--- src/rtl/pipe_instr_tracker.sv ---
// Stage-instruction tracker for the five-stage MIPS pipeline: carries E/M/W instructions with
// their destination register and remaining new-value latency, plus a saturating stall counter.
module pipe_instr_tracker (
   input  logic        clk,
   input  logic        reset,
   input  logic [31:0] d_I,
   input  logic        stall,
   output logic [31:0] ex_I,
   output logic [31:0] mem_I,
   output logic [31:0] wb_I,
   output logic [4:0]  ex_A3,
   output logic [4:0]  mem_A3,
   output logic [4:0]  wb_A3,
   output logic [1:0]  ex_Tnew,
   output logic [1:0]  mem_Tnew,
   output logic [31:0] stall_cnt
);

   // Returns {A3, Tnew}; lw vs subu share the value 0x23 but in different fields.
   function automatic logic [6:0] decode(input logic [31:0] instr);
      logic [6:0] res;
      res = 7'd0;
      case (instr[31:26])
         6'h00: begin
            case (instr[5:0])
               6'h21, 6'h23: res = {instr[15:11], 2'd1};
               6'h08:        res = 7'd0;
               default:      res = 7'd0;
            endcase
         end
         6'h0d, 6'h0f: res = {instr[20:16], 2'd1};
         6'h23:        res = {instr[20:16], 2'd2};
         6'h03:        res = {5'd31, 2'd0};
         default:      res = 7'd0;
      endcase
      return res;
   endfunction

   function automatic logic [1:0] sat_dec(input logic [1:0] x);
      return (x != 2'd0) ? (x - 2'd1) : 2'd0;
   endfunction

   logic [6:0] dec_s;

   // Combinational decode of the D-stage instruction.
   always_comb begin
      dec_s = decode(d_I);
   end

   // Pipeline stage registers and stall counter.
   always_ff @(posedge clk or posedge reset) begin
      if (reset) begin
         ex_I      <= 32'd0;
         ex_A3     <= 5'd0;
         ex_Tnew   <= 2'd0;
         mem_I     <= 32'd0;
         mem_A3    <= 5'd0;
         mem_Tnew  <= 2'd0;
         wb_I      <= 32'd0;
         wb_A3     <= 5'd0;
         stall_cnt <= 32'd0;
      end else begin
         if (stall) begin
            ex_I    <= 32'd0;
            ex_A3   <= 5'd0;
            ex_Tnew <= 2'd0;
         end else begin
            ex_I    <= d_I;
            ex_A3   <= dec_s[6:2];
            ex_Tnew <= dec_s[1:0];
         end
         mem_I    <= ex_I;
         mem_A3   <= ex_A3;
         mem_Tnew <= sat_dec(ex_Tnew);
         wb_I     <= mem_I;
         wb_A3    <= mem_A3;
         // Saturate rather than wrap so long runs never under-report stalls.
         if (stall && (stall_cnt != 32'hFFFF_FFFF)) begin
            stall_cnt <= stall_cnt + 32'd1;
         end else begin
            stall_cnt <= stall_cnt;
         end
      end
   end

endmodule

--- config.mk ---
export PLATFORM = asap7
export DESIGN_NAME = pipe_instr_tracker
export DESIGN_NICKNAME = d
export VERILOG_FILES = /design/src/rtl/pipe_instr_tracker.sv
export SDC_FILE = /design/constraint.sdc
export NUM_CORES = 1
export LEC_CHECK = 0
export BUFFER_PORTS_ARGS = -buffer_cell BUFx3_ASAP7_75t_R
export CORE_MARGIN = 2.5
export CORE_UTILIZATION = 40
export CORNER = BC
export CTS_CLUSTER_DIAMETER = 40
export DETAILED_ROUTE_END_ITERATION = 16
export GPL_TIMING_DRIVEN = 0
export PLACE_DENSITY = 0.73
export SYNTH_ARGS = -nofsm -noshare
export SYNTH_HDL_FRONTEND = slang
export SYNTH_SLANG_ARGS = --single-unit
--- constraint.sdc ---
# times in ps, capacitances in fF
create_clock -name clk -period 570 [get_ports clk]
set_input_delay 85.5 -clock clk [delete_from_list [all_inputs] [get_ports clk]]
set_output_delay 85.5 -clock clk [all_outputs]
set_load 2 [all_outputs]
==> results.md, run 1 <==
* Post-DP HPWL at 1.53 mm
* CTS buffer count at 17
* DR WL M3 at 855 µm
* CTS HTree Levels at 4
* Ys async rst share at 100%
* Starting Density at 40.9%
* Pwr Density at 8370 nW/µm²
* VDD IR max at 3.03 mV
* Clock Tree Root: BUFx4
* Worst hold path type: reg2reg
* Hold Crit Start: mem_I[5]
* Top cell type by total area after synthesis: DFFASRHQNx1
* Count leader, synth: INVx1
* Crit share post-route at 41.1%
* Max Clock Freq at 4270 MHz
* Die H at 19.3 µm
* Rel. slew slack at 69.6%
* Critical Path Sink Type: output port
* WP data arrival at 149 ps
* Slowest CP cell: DFFASRHQNx1
* DRT Pass-1 Iters at 3
* DRC violations left at 0
* Setup violators final at 0
* Reg-to-Reg Start: stall_cnt[24]
* DR vias at 5134
* Final instance area at 112 µm²
* RSZ-0062 raised after global routing: no
* Critical Path Max Stage Delay at 59 ps
* Synth cell count leaders: INVx1, DFFASRHQNx1, AND2x2
* Final Hold Fails at 0
* Reg-to-reg setup timing slack at 343 ps
* Vias/cell at 5.48
* Share of layout cells above drive strength 1 at 35.7%
* Starting DRT DRC Count at 118
* Gp weighted congestion at 0.547
* Clock Skew at 4.31 ps
* Min Clock Period, post-route at 234 ps
* Req. time, crit path at 485 ps
* Post-DRT Antenna Nets at 0
* Mapped cell area at 81.5 µm²
* Latest clock arrival within the worst-skew pair at 62 ps
* Worst r2r dst: stall_cnt[0]
* CTS max path bufs at 2
* Post-CTS Setup Repair Bufs at 0
* Post-Layout Cell Count at 937
* Area growth syn-to-layout at 37.7%
* Cell-by-cell trace of the critical path: INVx1, BUFx3
* Number of instances in the placed design at 907
* Seq/Total Area, Yosys at 68.3%
* Synth cell types at 30
* DRT Wirelength at 1.87 mm
* Largest net degree at the start of global routing at 65
* First-pass GRT wire length at 2.81 mm
* IO Pins at 182
* Nets@finish at 857
* FILL cells at 1036
* Cells after Synth at 475
* Syn Area/Cell at 0.172 µm²
* Reg2reg path depth at 5
* Hold buffers post-CTS at 0
* CP Max Fanout at 7
* Static Leak at 54.1 nW
* Register bit count reported by yosys at 147
* CP top delay family: flip-flops
* Setup_tns at 0 ps
* Total track usage at 6.18%
* Synth top area cells: DFFASRHQNx1, INVx1, AND2x2
* Dpl cell area at 107 µm²
* Clk pin slew, worst setup/hold paths at 12 ps
* Die ar. at 372 µm²
* Core area at 199 µm²
* Yosys top cell area share at 68.3%
* Crit path launch type: flop
* Rows at 52
* # clock sinks at 147
* Ys Warns at 1
* Overall Power at 0.940 mW
* CTS tree: built
* Final Max Slew Viols at 0
* Vias in the first global route at 4957
* Worst setup path class: reg2out
* Synth Flop Type: DFFASRHQNx1
* Final core occ at 56.3%
* GRT overflow at 0
* Hold endpoint: wb_I[5]
* CP bufs+invs at 2
* Status: finished, final reports clean
* M4 Wirelength at 275 µm
* DR WL/cell at 1.99 µm
* Slew @ Worst Pin at 97.4 ps
* Antenna Cells at 0
* Die span in x at 19.3 µm
* Wl on M2 at 571 µm
* Max-cap viol count at 0
* Number of port buffers at 180
* Resized Gates After CTS at 0
* WHS Path Cells at 1
## cells in the final DEF, fill, tap and decap left out, types with 6 or more instances in the layout
master       Yosys  layout
AND2x2          34      34
AND3x1           6       6
AND5x1           7       7
BUFx10           0      16
BUFx2            6       8
BUFx3            1     181
DFFASRHQNx1    147     147
INVx1          159     158
NOR2x1          12      12
OA21x2          11      11
OR3x1            7       7
OR4x1           10      10
OR4x2            7       7
OR5x1            6       6
TIEHIx1          1     147
XNOR2x1         13      13
XNOR2x2          7       7
## how the worst max path moves through the flow
| stage | end | depth (start not counted) | slack [ps] | start |
|---|---|---|---|---|
| finish | stall_cnt[6] | 2 | 336 | stall_cnt[6] |
| global route | stall_cnt[28] | 2 | 328 | stall_cnt[28] |
| CTS | stall_cnt[28] | 2 | 333 | stall_cnt[28] |
| detailed placement | stall_cnt[20] | 5 | 337 | stall |
| global placement | wb_I[28] | 2 | 134 | reset |
| floorplan | ex_A3[0] | 1 | 209 | reset |
## cell type report
type | instances | area, µm² | area share [%]
repair buffers | 182 | 16.4 | 14.6
plain buffers | 11 | 1.11 | 0.987
clock inverters | 7 | 0.569 | 0.506
inverters | 159 | 6.98 | 6.22
clock buffers | 23 | 4.33 | 3.86
tie cells | 147 | 6.43 | 5.73
well taps | 104 | 3.03 | 2.70
multi-input cells | 157 | 17.7 | 15.8
flip-flops and latches | 147 | 55.7 | 49.6
## registers in the layout, indices dropped and copies added (netlist names)
| register | cells |
|---|---|
| wb_I | 32 |
| ex_A3 | 5 |
| mem_I | 32 |
| ex_Tnew | 2 |
| mem_A3 | 5 |
| stall_cnt | 32 |
| ex_I | 32 |
| wb_A3 | 5 |
| mem_Tnew | 2 |
## per-stage QoR
step                hold WS [ps]  setup WS, ps
global route                30.3           328
CTS                         30.1           333
finish                      29.6           336
detailed placement          33.1           337
floorplan                   37.3           209
global placement            32.9           134
## report_power, final
part | switching [mW] | internal [mW]
sequential | 0.0288 | 0.325
clock | 0.150 | 0.215
combinational | 0.114 | 0.107
## layer usage
layer / track usage [%] / vias to the layer above / part of all wire [%]
M4: 4.27 / 121 / 15
M3: 11.8 / 305 / 46
M6: 0 / 0 / 0
M2: 11.1 / 2761 / 31
M7: 0 / - / 0
M5: 3.45 / 0 / 9.0
M1: - / 1947 / -
## worst reg2reg max path, delay by kind of cell (launching register included)
kind            cells  stage delay (ps)
compound gates      1               19
xor+xnor            1               25
buf+inv             1               21
flops               1               60
simple gates        2               89
## cells by family (layout without fill, tap and decap cells)
group	count (synthesis)	after routing	share of synthesized area [%]
buf+inv	170	382	9.89
flops	147	147	68.3
simple gates	104	104	12.6
compound gates	33	33	4.90
xor+xnor	20	20	4.17
other cells	1	147	0.0536
Power figures use the tool's default switching activity.
==> run 2: changes to the inputs <==
==> constraint.sdc (replaced) <==
# times in ps, capacitances in fF
create_clock -name clk -period 240 [get_ports clk]
set_input_delay 36 -clock clk [delete_from_list [all_inputs] [get_ports clk]]
set_output_delay 36 -clock clk [all_outputs]
set_load 2 [all_outputs]
==> results.md, run 2 (synthesis results as in run 1) <==
* Status: finished, final reports clean
* Die H at 19.3 µm (unchanged)
* CP bufs+invs at 1 (-1)
* M4 Wirelength at 239 µm (-13%)
* Reg area at 55.7 µm² (unchanged)
* Gp weighted congestion at 0.541 (-1.0%)
* Min Clock Period, post-route at 229 ps
* Final instance area at 117 µm² (+4.2%)
* Vias in the first global route at 5193 (+4.8%)
* CTS max path bufs at 2 (unchanged)
* Area growth syn-to-layout at 43.4%
* Die ar. at 372 µm² (unchanged)
* Clock Tree Root: BUFx4
* Critical Path Max Stage Delay at 61 ps (+2 ps)
* Req. time, crit path at 287 ps (-198 ps)
* Vias/cell at 5.51 (+0.61%)
* GRT overflow at 0 (unchanged)
* Die span in x at 19.3 µm (unchanged)
* WP data arrival at 276 ps (+127 ps)
* Sw power at 0.698 mW (+140%)
* Starting Density at 40.9% (unchanged)
* CTS HTree Levels at 4 (unchanged)
* CTS tree: built
* Wl on M2 at 600 µm (+5.1%)
* Logic pwr share at 24.6% (+1.1 points)
* Number of port buffers at 180 (unchanged)
* Pre-CTS setup slack at 14.4 ps (-323 ps)
* FILL cells at 1008 (-2.7%)
* Worst setup path class: reg2reg
* Clk pin slew, worst setup/hold paths at 12 ps (about the same)
* Share of layout cells above drive strength 1 at 40.4% (+4.7 points)
* Crit path launch type: flop
* Final Max Slew Viols at 0 (unchanged)
* Critical Path Sink Type: flop
* IO Pins at 182 (unchanged)
* Dpl cell area at 107 µm² (unchanged)
* DRT Pass-1 Iters at 4 (+1)
* Antenna Cells at 0 (unchanged)
* Worst hold slack at 7.50 ps (-22.1 ps)
* Crit share post-route at 95.4%
* DR vias at 5529 (+7.7%)
* DR WL M3 at 962 µm (+13%)
* Latest clock arrival within the worst-skew pair at 62 ps (about the same)
* Max-cap viol count at 0 (unchanged)
* Static Leak at 56.8 nW (+5.0%)
* DRC violations left at 0 (unchanged)
* VDD IR max at 6.86 mV (+130%)
* Rel. slew slack at 59.5% (-10 points)
* Setup_tns at 0 ps (unchanged)
* Largest net degree at the start of global routing at 64 (-1.5%)
* Number of instances in the placed design at 907 (unchanged)
* CP Max Fanout at 10 (+3)
* Final Worst Setup Slack at 10.9 ps (-325 ps)
* Post-DRT Antenna Nets at 0 (unchanged)
* Rows at 52 (unchanged)
* Flop pwr share at 37.6% (about the same)
* CP top delay family: simple AND/OR/NAND/NOR gates
* Cell-by-cell trace of the critical path: OR4x2, OR4x2, BUFx6f, OAI21x1, XNOR2x2
* First-pass GRT wire length at 2.84 mm (+1.1%)
* DR WL/cell at 1.92 µm (-3.7%)
* Total track usage at 6.20% (+0.025 points)
* Clock Skew at 4.23 ps (-0.0792 ps)
* Slowest CP cell: DFFASRHQNx1
* Post-DP HPWL at 1.53 mm (about the same)
* Setup violators final at 0 (unchanged)
* CTS buffer count at 17 (unchanged)
* Worst hold path type: in2async
* Post-Layout Cell Count at 1003 (+7.0%)
* Pwr Density at 19100 nW/µm² (+130%)
* Leading cell type in the layout, fill and taps excluded: BUFx3
* Reg-to-reg setup timing slack at 11 ps (-332 ps)
* Most used cell, CP: OR4x2
* RSZ-0062 raised after global routing: no
* Final Hold Fails at 0 (unchanged)
* Part of the power in the clock network at 37.7% (-1.1 points)
* Core area at 199 µm² (unchanged)
* # clock sinks at 147 (unchanged)
* Internal at 1.53 mW (+140%)
* Net Sw Frac at 31.3% (+0.17 points)
* Resized Gates After CTS at 0 (unchanged)
* Nets@finish at 923 (+7.7%)
* Max Clock Freq at 4370 MHz
* Starting DRT DRC Count at 157 (+33%)
* Most frequent cells in the layout: BUFx3, INVx1, DFFASRHQNx1, TIEHIx1, BUFx2
* Multi-input combinational cell area at 17.7 µm² (unchanged)
* Slew @ Worst Pin at 130 ps (+32.3 ps)
* Highest routed layer: M5
* DRT Wirelength at 1.93 mm (+3.0%)
==> run 2: changes by cell type in the layout (fill, tap and decap cells not counted) <==
cell	delta
BUFx2	+67
BUFx12	-1
INVx5	+1
INVx4	-1
==> run 2: path summary, 6_finish.rpt <==
| path | cells past startpoint | to | startpoint |
|---|---|---|---|
| hold reg to reg | 1 | wb_I[12] | mem_I[12] |
| setup reg to reg | 5 | stall_cnt[0] | stall_cnt[24] |
| hold / removal | 3 | mem_I[8] | reset |
| max in group asynchronous | 4 | wb_I[11] | reset |
| setup / recovery | 5 | stall_cnt[0] | stall_cnt[24] |
| min in group clk | 4 | ex_I[21] | d_I[21] |
==> run 2: through the flow <==
stage          power, mW  util [%]
2_1_floorplan       1.19         -
3_3_place_gp        1.38      53.5
3_5_place_dp        1.38      53.8
4_1_cts             2.25      58.6
5_1_grt             2.31      58.6
6_report            2.23      58.6
==> run 2: routing by layer <==
layer  track usage, %  vias to the layer above
M4               3.66                      114
M7                  0                        -
M5               2.44                        0
M6                  0                        0
M3               13.0                      341
M1                  -                     2069
M2               11.3                     3005
==> run 2: final cells by class <==
class	count	area share, %
timing repair buffer	248	18.1
sequential	147	47.7
tie	147	5.50
clock inverter	7	0.499
tap	104	2.59
clock buffer	23	3.57
multi-input combinational	157	15.1
inverter	159	5.97
buffer	11	0.948
==> run 2: what timing repair did <==
| item | 4_1_cts | 5_1_grt |
|---|---|---|
| hold endpoints to repair | 55 | 2 |
| hold buffers | 64 | 2 |
| setup buffers | 0 | 0 |
==> run 2: worst register-to-register path: cells and delay by family, from the launching register on <==
kind / cells / stage delay (ps)
DFF: 1 / 61
and+or+nand+nor: 2 / 90
AOI/OAI and AO/OA: 1 / 19
xor gates and xnor gates: 1 / 26
buffers and inverters: 1 / 20
==> run 2: power by group through the flow <==
| stage | Sequential (mW) | Clock, mW | Combinational (mW) |
|---|---|---|---|
| after detailed placement | 0.854 | 0 | 0.530 |
| after global routing | 0.846 | 0.883 | 0.582 |
| after global placement | 0.857 | 0 | 0.521 |
| after floorplan | 0.847 | 0 | 0.348 |
| after CTS | 0.840 | 0.851 | 0.555 |
| final | 0.840 | 0.842 | 0.550 |
==> run 3: changes to the inputs <==
--- a/config.mk
+++ b/config.mk
@@ -6,13 +6,15 @@
 export NUM_CORES = 1
 export LEC_CHECK = 0
 export BUFFER_PORTS_ARGS = -buffer_cell BUFx3_ASAP7_75t_R
+export CELL_PAD_IN_SITES_DETAIL_PLACEMENT = 1
+export CELL_PAD_IN_SITES_GLOBAL_PLACEMENT = 1
 export CORE_MARGIN = 2.5
 export CORE_UTILIZATION = 40
 export CORNER = BC
 export CTS_CLUSTER_DIAMETER = 40
 export DETAILED_ROUTE_END_ITERATION = 16
 export GPL_TIMING_DRIVEN = 0
-export PLACE_DENSITY = 0.73
+export PLACE_DENSITY = 0.85
 export SYNTH_ARGS = -nofsm -noshare
 export SYNTH_HDL_FRONTEND = slang
 export SYNTH_SLANG_ARGS = --single-unit
==> results.md, run 3 (synthesis results as in run 1) <==
* Clk pin slew, worst setup/hold paths at 15 ps (+3 ps)
* Pwr Density at 19600 nW/µm² (+2.7%)
* VDD IR max at 6.40 mV (-6.6%)
* Post-CTS Setup Repair Bufs at 0 (unchanged)
* Gp weighted congestion at 0.519 (-4.1%)
* CTS tree: built
* Post-Layout Cell Count at 1008 (+0.50%)
* Core area at 199 µm² (unchanged)
* Total track usage at 7.04% (+0.83 points)
* Latest clock arrival within the worst-skew pair at 62 ps (about the same)
* Die H at 19.3 µm (unchanged)
* Final Max Slew Viols at 0 (unchanged)
* GRT overflow at 0 (unchanged)
* Internal at 1.55 mW (+1.2%)
* Clock Skew at 4.65 ps (+0.419 ps)
* FILL cells at 1418 (+41%)
* Largest net degree at the start of global routing at 63 (-1.6%)
* Clock Tree Root: BUFx4
* # clock sinks at 147 (unchanged)
* WP data arrival at 276 ps (about the same)
* Logic pwr share at 23.9% (-0.7 points)
* Rows at 52 (unchanged)
* M3 Usage GRT at 15.1% (+2.1 points)
* Crit path launch type: flop
* Flop pwr share at 36.1% (-1.5 points)
* Slew @ Worst Pin at 83.9 ps (-45.8 ps)
* Starting DRT DRC Count at 92 (-41%)
* Max-cap viol count at 0 (unchanged)
* Sw power at 0.775 mW (+11%)
* IO Pins at 182 (unchanged)
* Nets@finish at 926 (+0.33%)
* Static Leak at 57.8 nW (+1.8%)
* Leading cell type in the layout, fill and taps excluded: BUFx3
* Net Sw Frac at 33.3% (+2.0 points)
* CP Max Fanout at 10 (unchanged)
* Status: finished, final reports clean
* Rel. slew slack at 73.8% (+14 points)
* Post-DRT Antenna Nets at 0 (unchanged)
* Area growth syn-to-layout at 45.7%
* Final Hold Fails at 0 (unchanged)
* Number of port buffers at 180 (unchanged)
* Number of instances in the placed design at 908 (+0.11%)
* DR vias at 5619 (+1.6%)
* Most frequent cells in the layout: BUFx3, INVx1, DFFASRHQNx1, TIEHIx1, BUFx2
* Worst hold slack at 6.83 ps (-0.669 ps)
* Worst hold path type: in2reg
* Part of the power in the clock network at 40.0% (+2.3 points)
* Busiest grt layer: M3
* Share of layout cells above drive strength 1 at 40.7% (+0.33 points)
* Starting Density at 40.9% (unchanged)
* Setup_tns at 0 ps (unchanged)
* CTS buffer count at 17 (unchanged)
* Min Clock Period, post-route at 229 ps (+0.0474 ps)
* DRT Wirelength at 2.15 mm (+12%)
* Max Clock Freq at 4360 MHz (about the same)
* DRC violations left at 0 (unchanged)
* Post-DP HPWL at 1.64 mm (+7.1%)
* First-pass GRT wire length at 3.23 mm (+14%)
* Setup violators final at 0 (unchanged)
* M4 usage at 4.06% (+0.39 points)
* Die ar. at 372 µm² (unchanged)
* DR WL/cell at 2.13 µm (+11%)
* DRT Pass-1 Iters at 4 (unchanged)
* Vias/cell at 5.57 (+1.1%)
* CTS HTree Levels at 4 (unchanged)
* Crit share post-route at 95.5% (about the same)
* RSZ-0062 raised after global routing: no
* Vias in the first global route at 5615 (+8.1%)
* M2 Track Usage GR at 12.6% (+1.3 points)
* CTS max path bufs at 2 (unchanged)
* Critical Path Sink Type: flop
* Die span in x at 19.3 µm (unchanged)
* Req. time, crit path at 287 ps (about the same)
* Worst setup path class: reg2reg
* Overall Power at 2.33 mW (+4.3%)
* Antenna Cells at 0 (unchanged)
run 3: changes by cell type in the layout (fill, tap and decap cells not counted):
cell	delta
INVx3	-4
CKINVDCx8	+1
INVx4	+1
CKINVDCx6p67	+1
CKINVDCx5p33	+2
BUFx2	-1
INVx5	+4
BUFx12	+1
BUFx8	-1
BUFx16f	+1
run 3: area by class of cell:
cell class                 instances  area, µm²  share of cell area, %
multi-input combinational        157       17.7                   14.9
tap                              104       3.03                   2.55
tie                              147       6.43                   5.41
timing repair buffer             251       21.7                   18.2
inverter                         159       6.98                   5.88
buffer                            11       1.11                  0.933
sequential                       147       55.7                   46.9
clock inverter                    12       2.10                   1.77
clock buffer                      20       4.01                   3.38
run 3: layer usage:
layer | share of wire [%] | wire length, µm | vias up
M4 | 13 | 271 | 104
M7 | 0 | 0 | -
M6 | 0 | 0 | 0
M1 | - | - | 2081
M2 | 30 | 654 | 3079
M3 | 51 | 1090 | 355
M5 | 6.3 | 135 | 0
run 3: power groups by stage:
stage	Clock, mW	Sequential, mW	Combinational (mW)
2_1_floorplan	0	0.847	0.348
3_3_place_gp	0	0.858	0.520
3_5_place_dp	0	0.856	0.535
4_1_cts	0.941	0.841	0.561
5_1_grt	0.971	0.847	0.589
6_report	0.931	0.841	0.556
run 3: worst paths after layout:
kind                                from             to  slack, ps  depth (start not counted)
hold / removal                   d_I[21]       ex_I[21]          7                          4
min in group asynchronous          reset       wb_A3[3]         13                          5
setup / recovery           stall_cnt[24]   stall_cnt[0]         11                          5
max in group asynchronous          reset  stall_cnt[10]        136                          7
hold reg to reg                 mem_I[3]        wb_I[3]         30                          1
setup reg to reg           stall_cnt[24]   stall_cnt[0]         11                          5
run 3: timing repair:
action                                 CTS  global route
endpoints found under the hold margin   97             2
hold buffers                            66             2
resized for setup                        0             0
run 3: metrics by stage:
stage                     setup WS [ps]  utilization (%)  cell area, µm²
after floorplan                    30.1                -            87.9
after global placement             15.9             53.5             107
after detailed placement           16.0             54.0             108
after CTS                          10.3             59.5             119
after global routing               7.23             59.6             119
final                              10.9             59.6             119
run 3: worst max-delay path, stage by stage (launching register included):
cell and delay [ps]:
DFFASRHQNx1 61, OR4x2 47, OR4x2 40, BUFx6f 19, OAI21x1 18, XNOR2x2 25
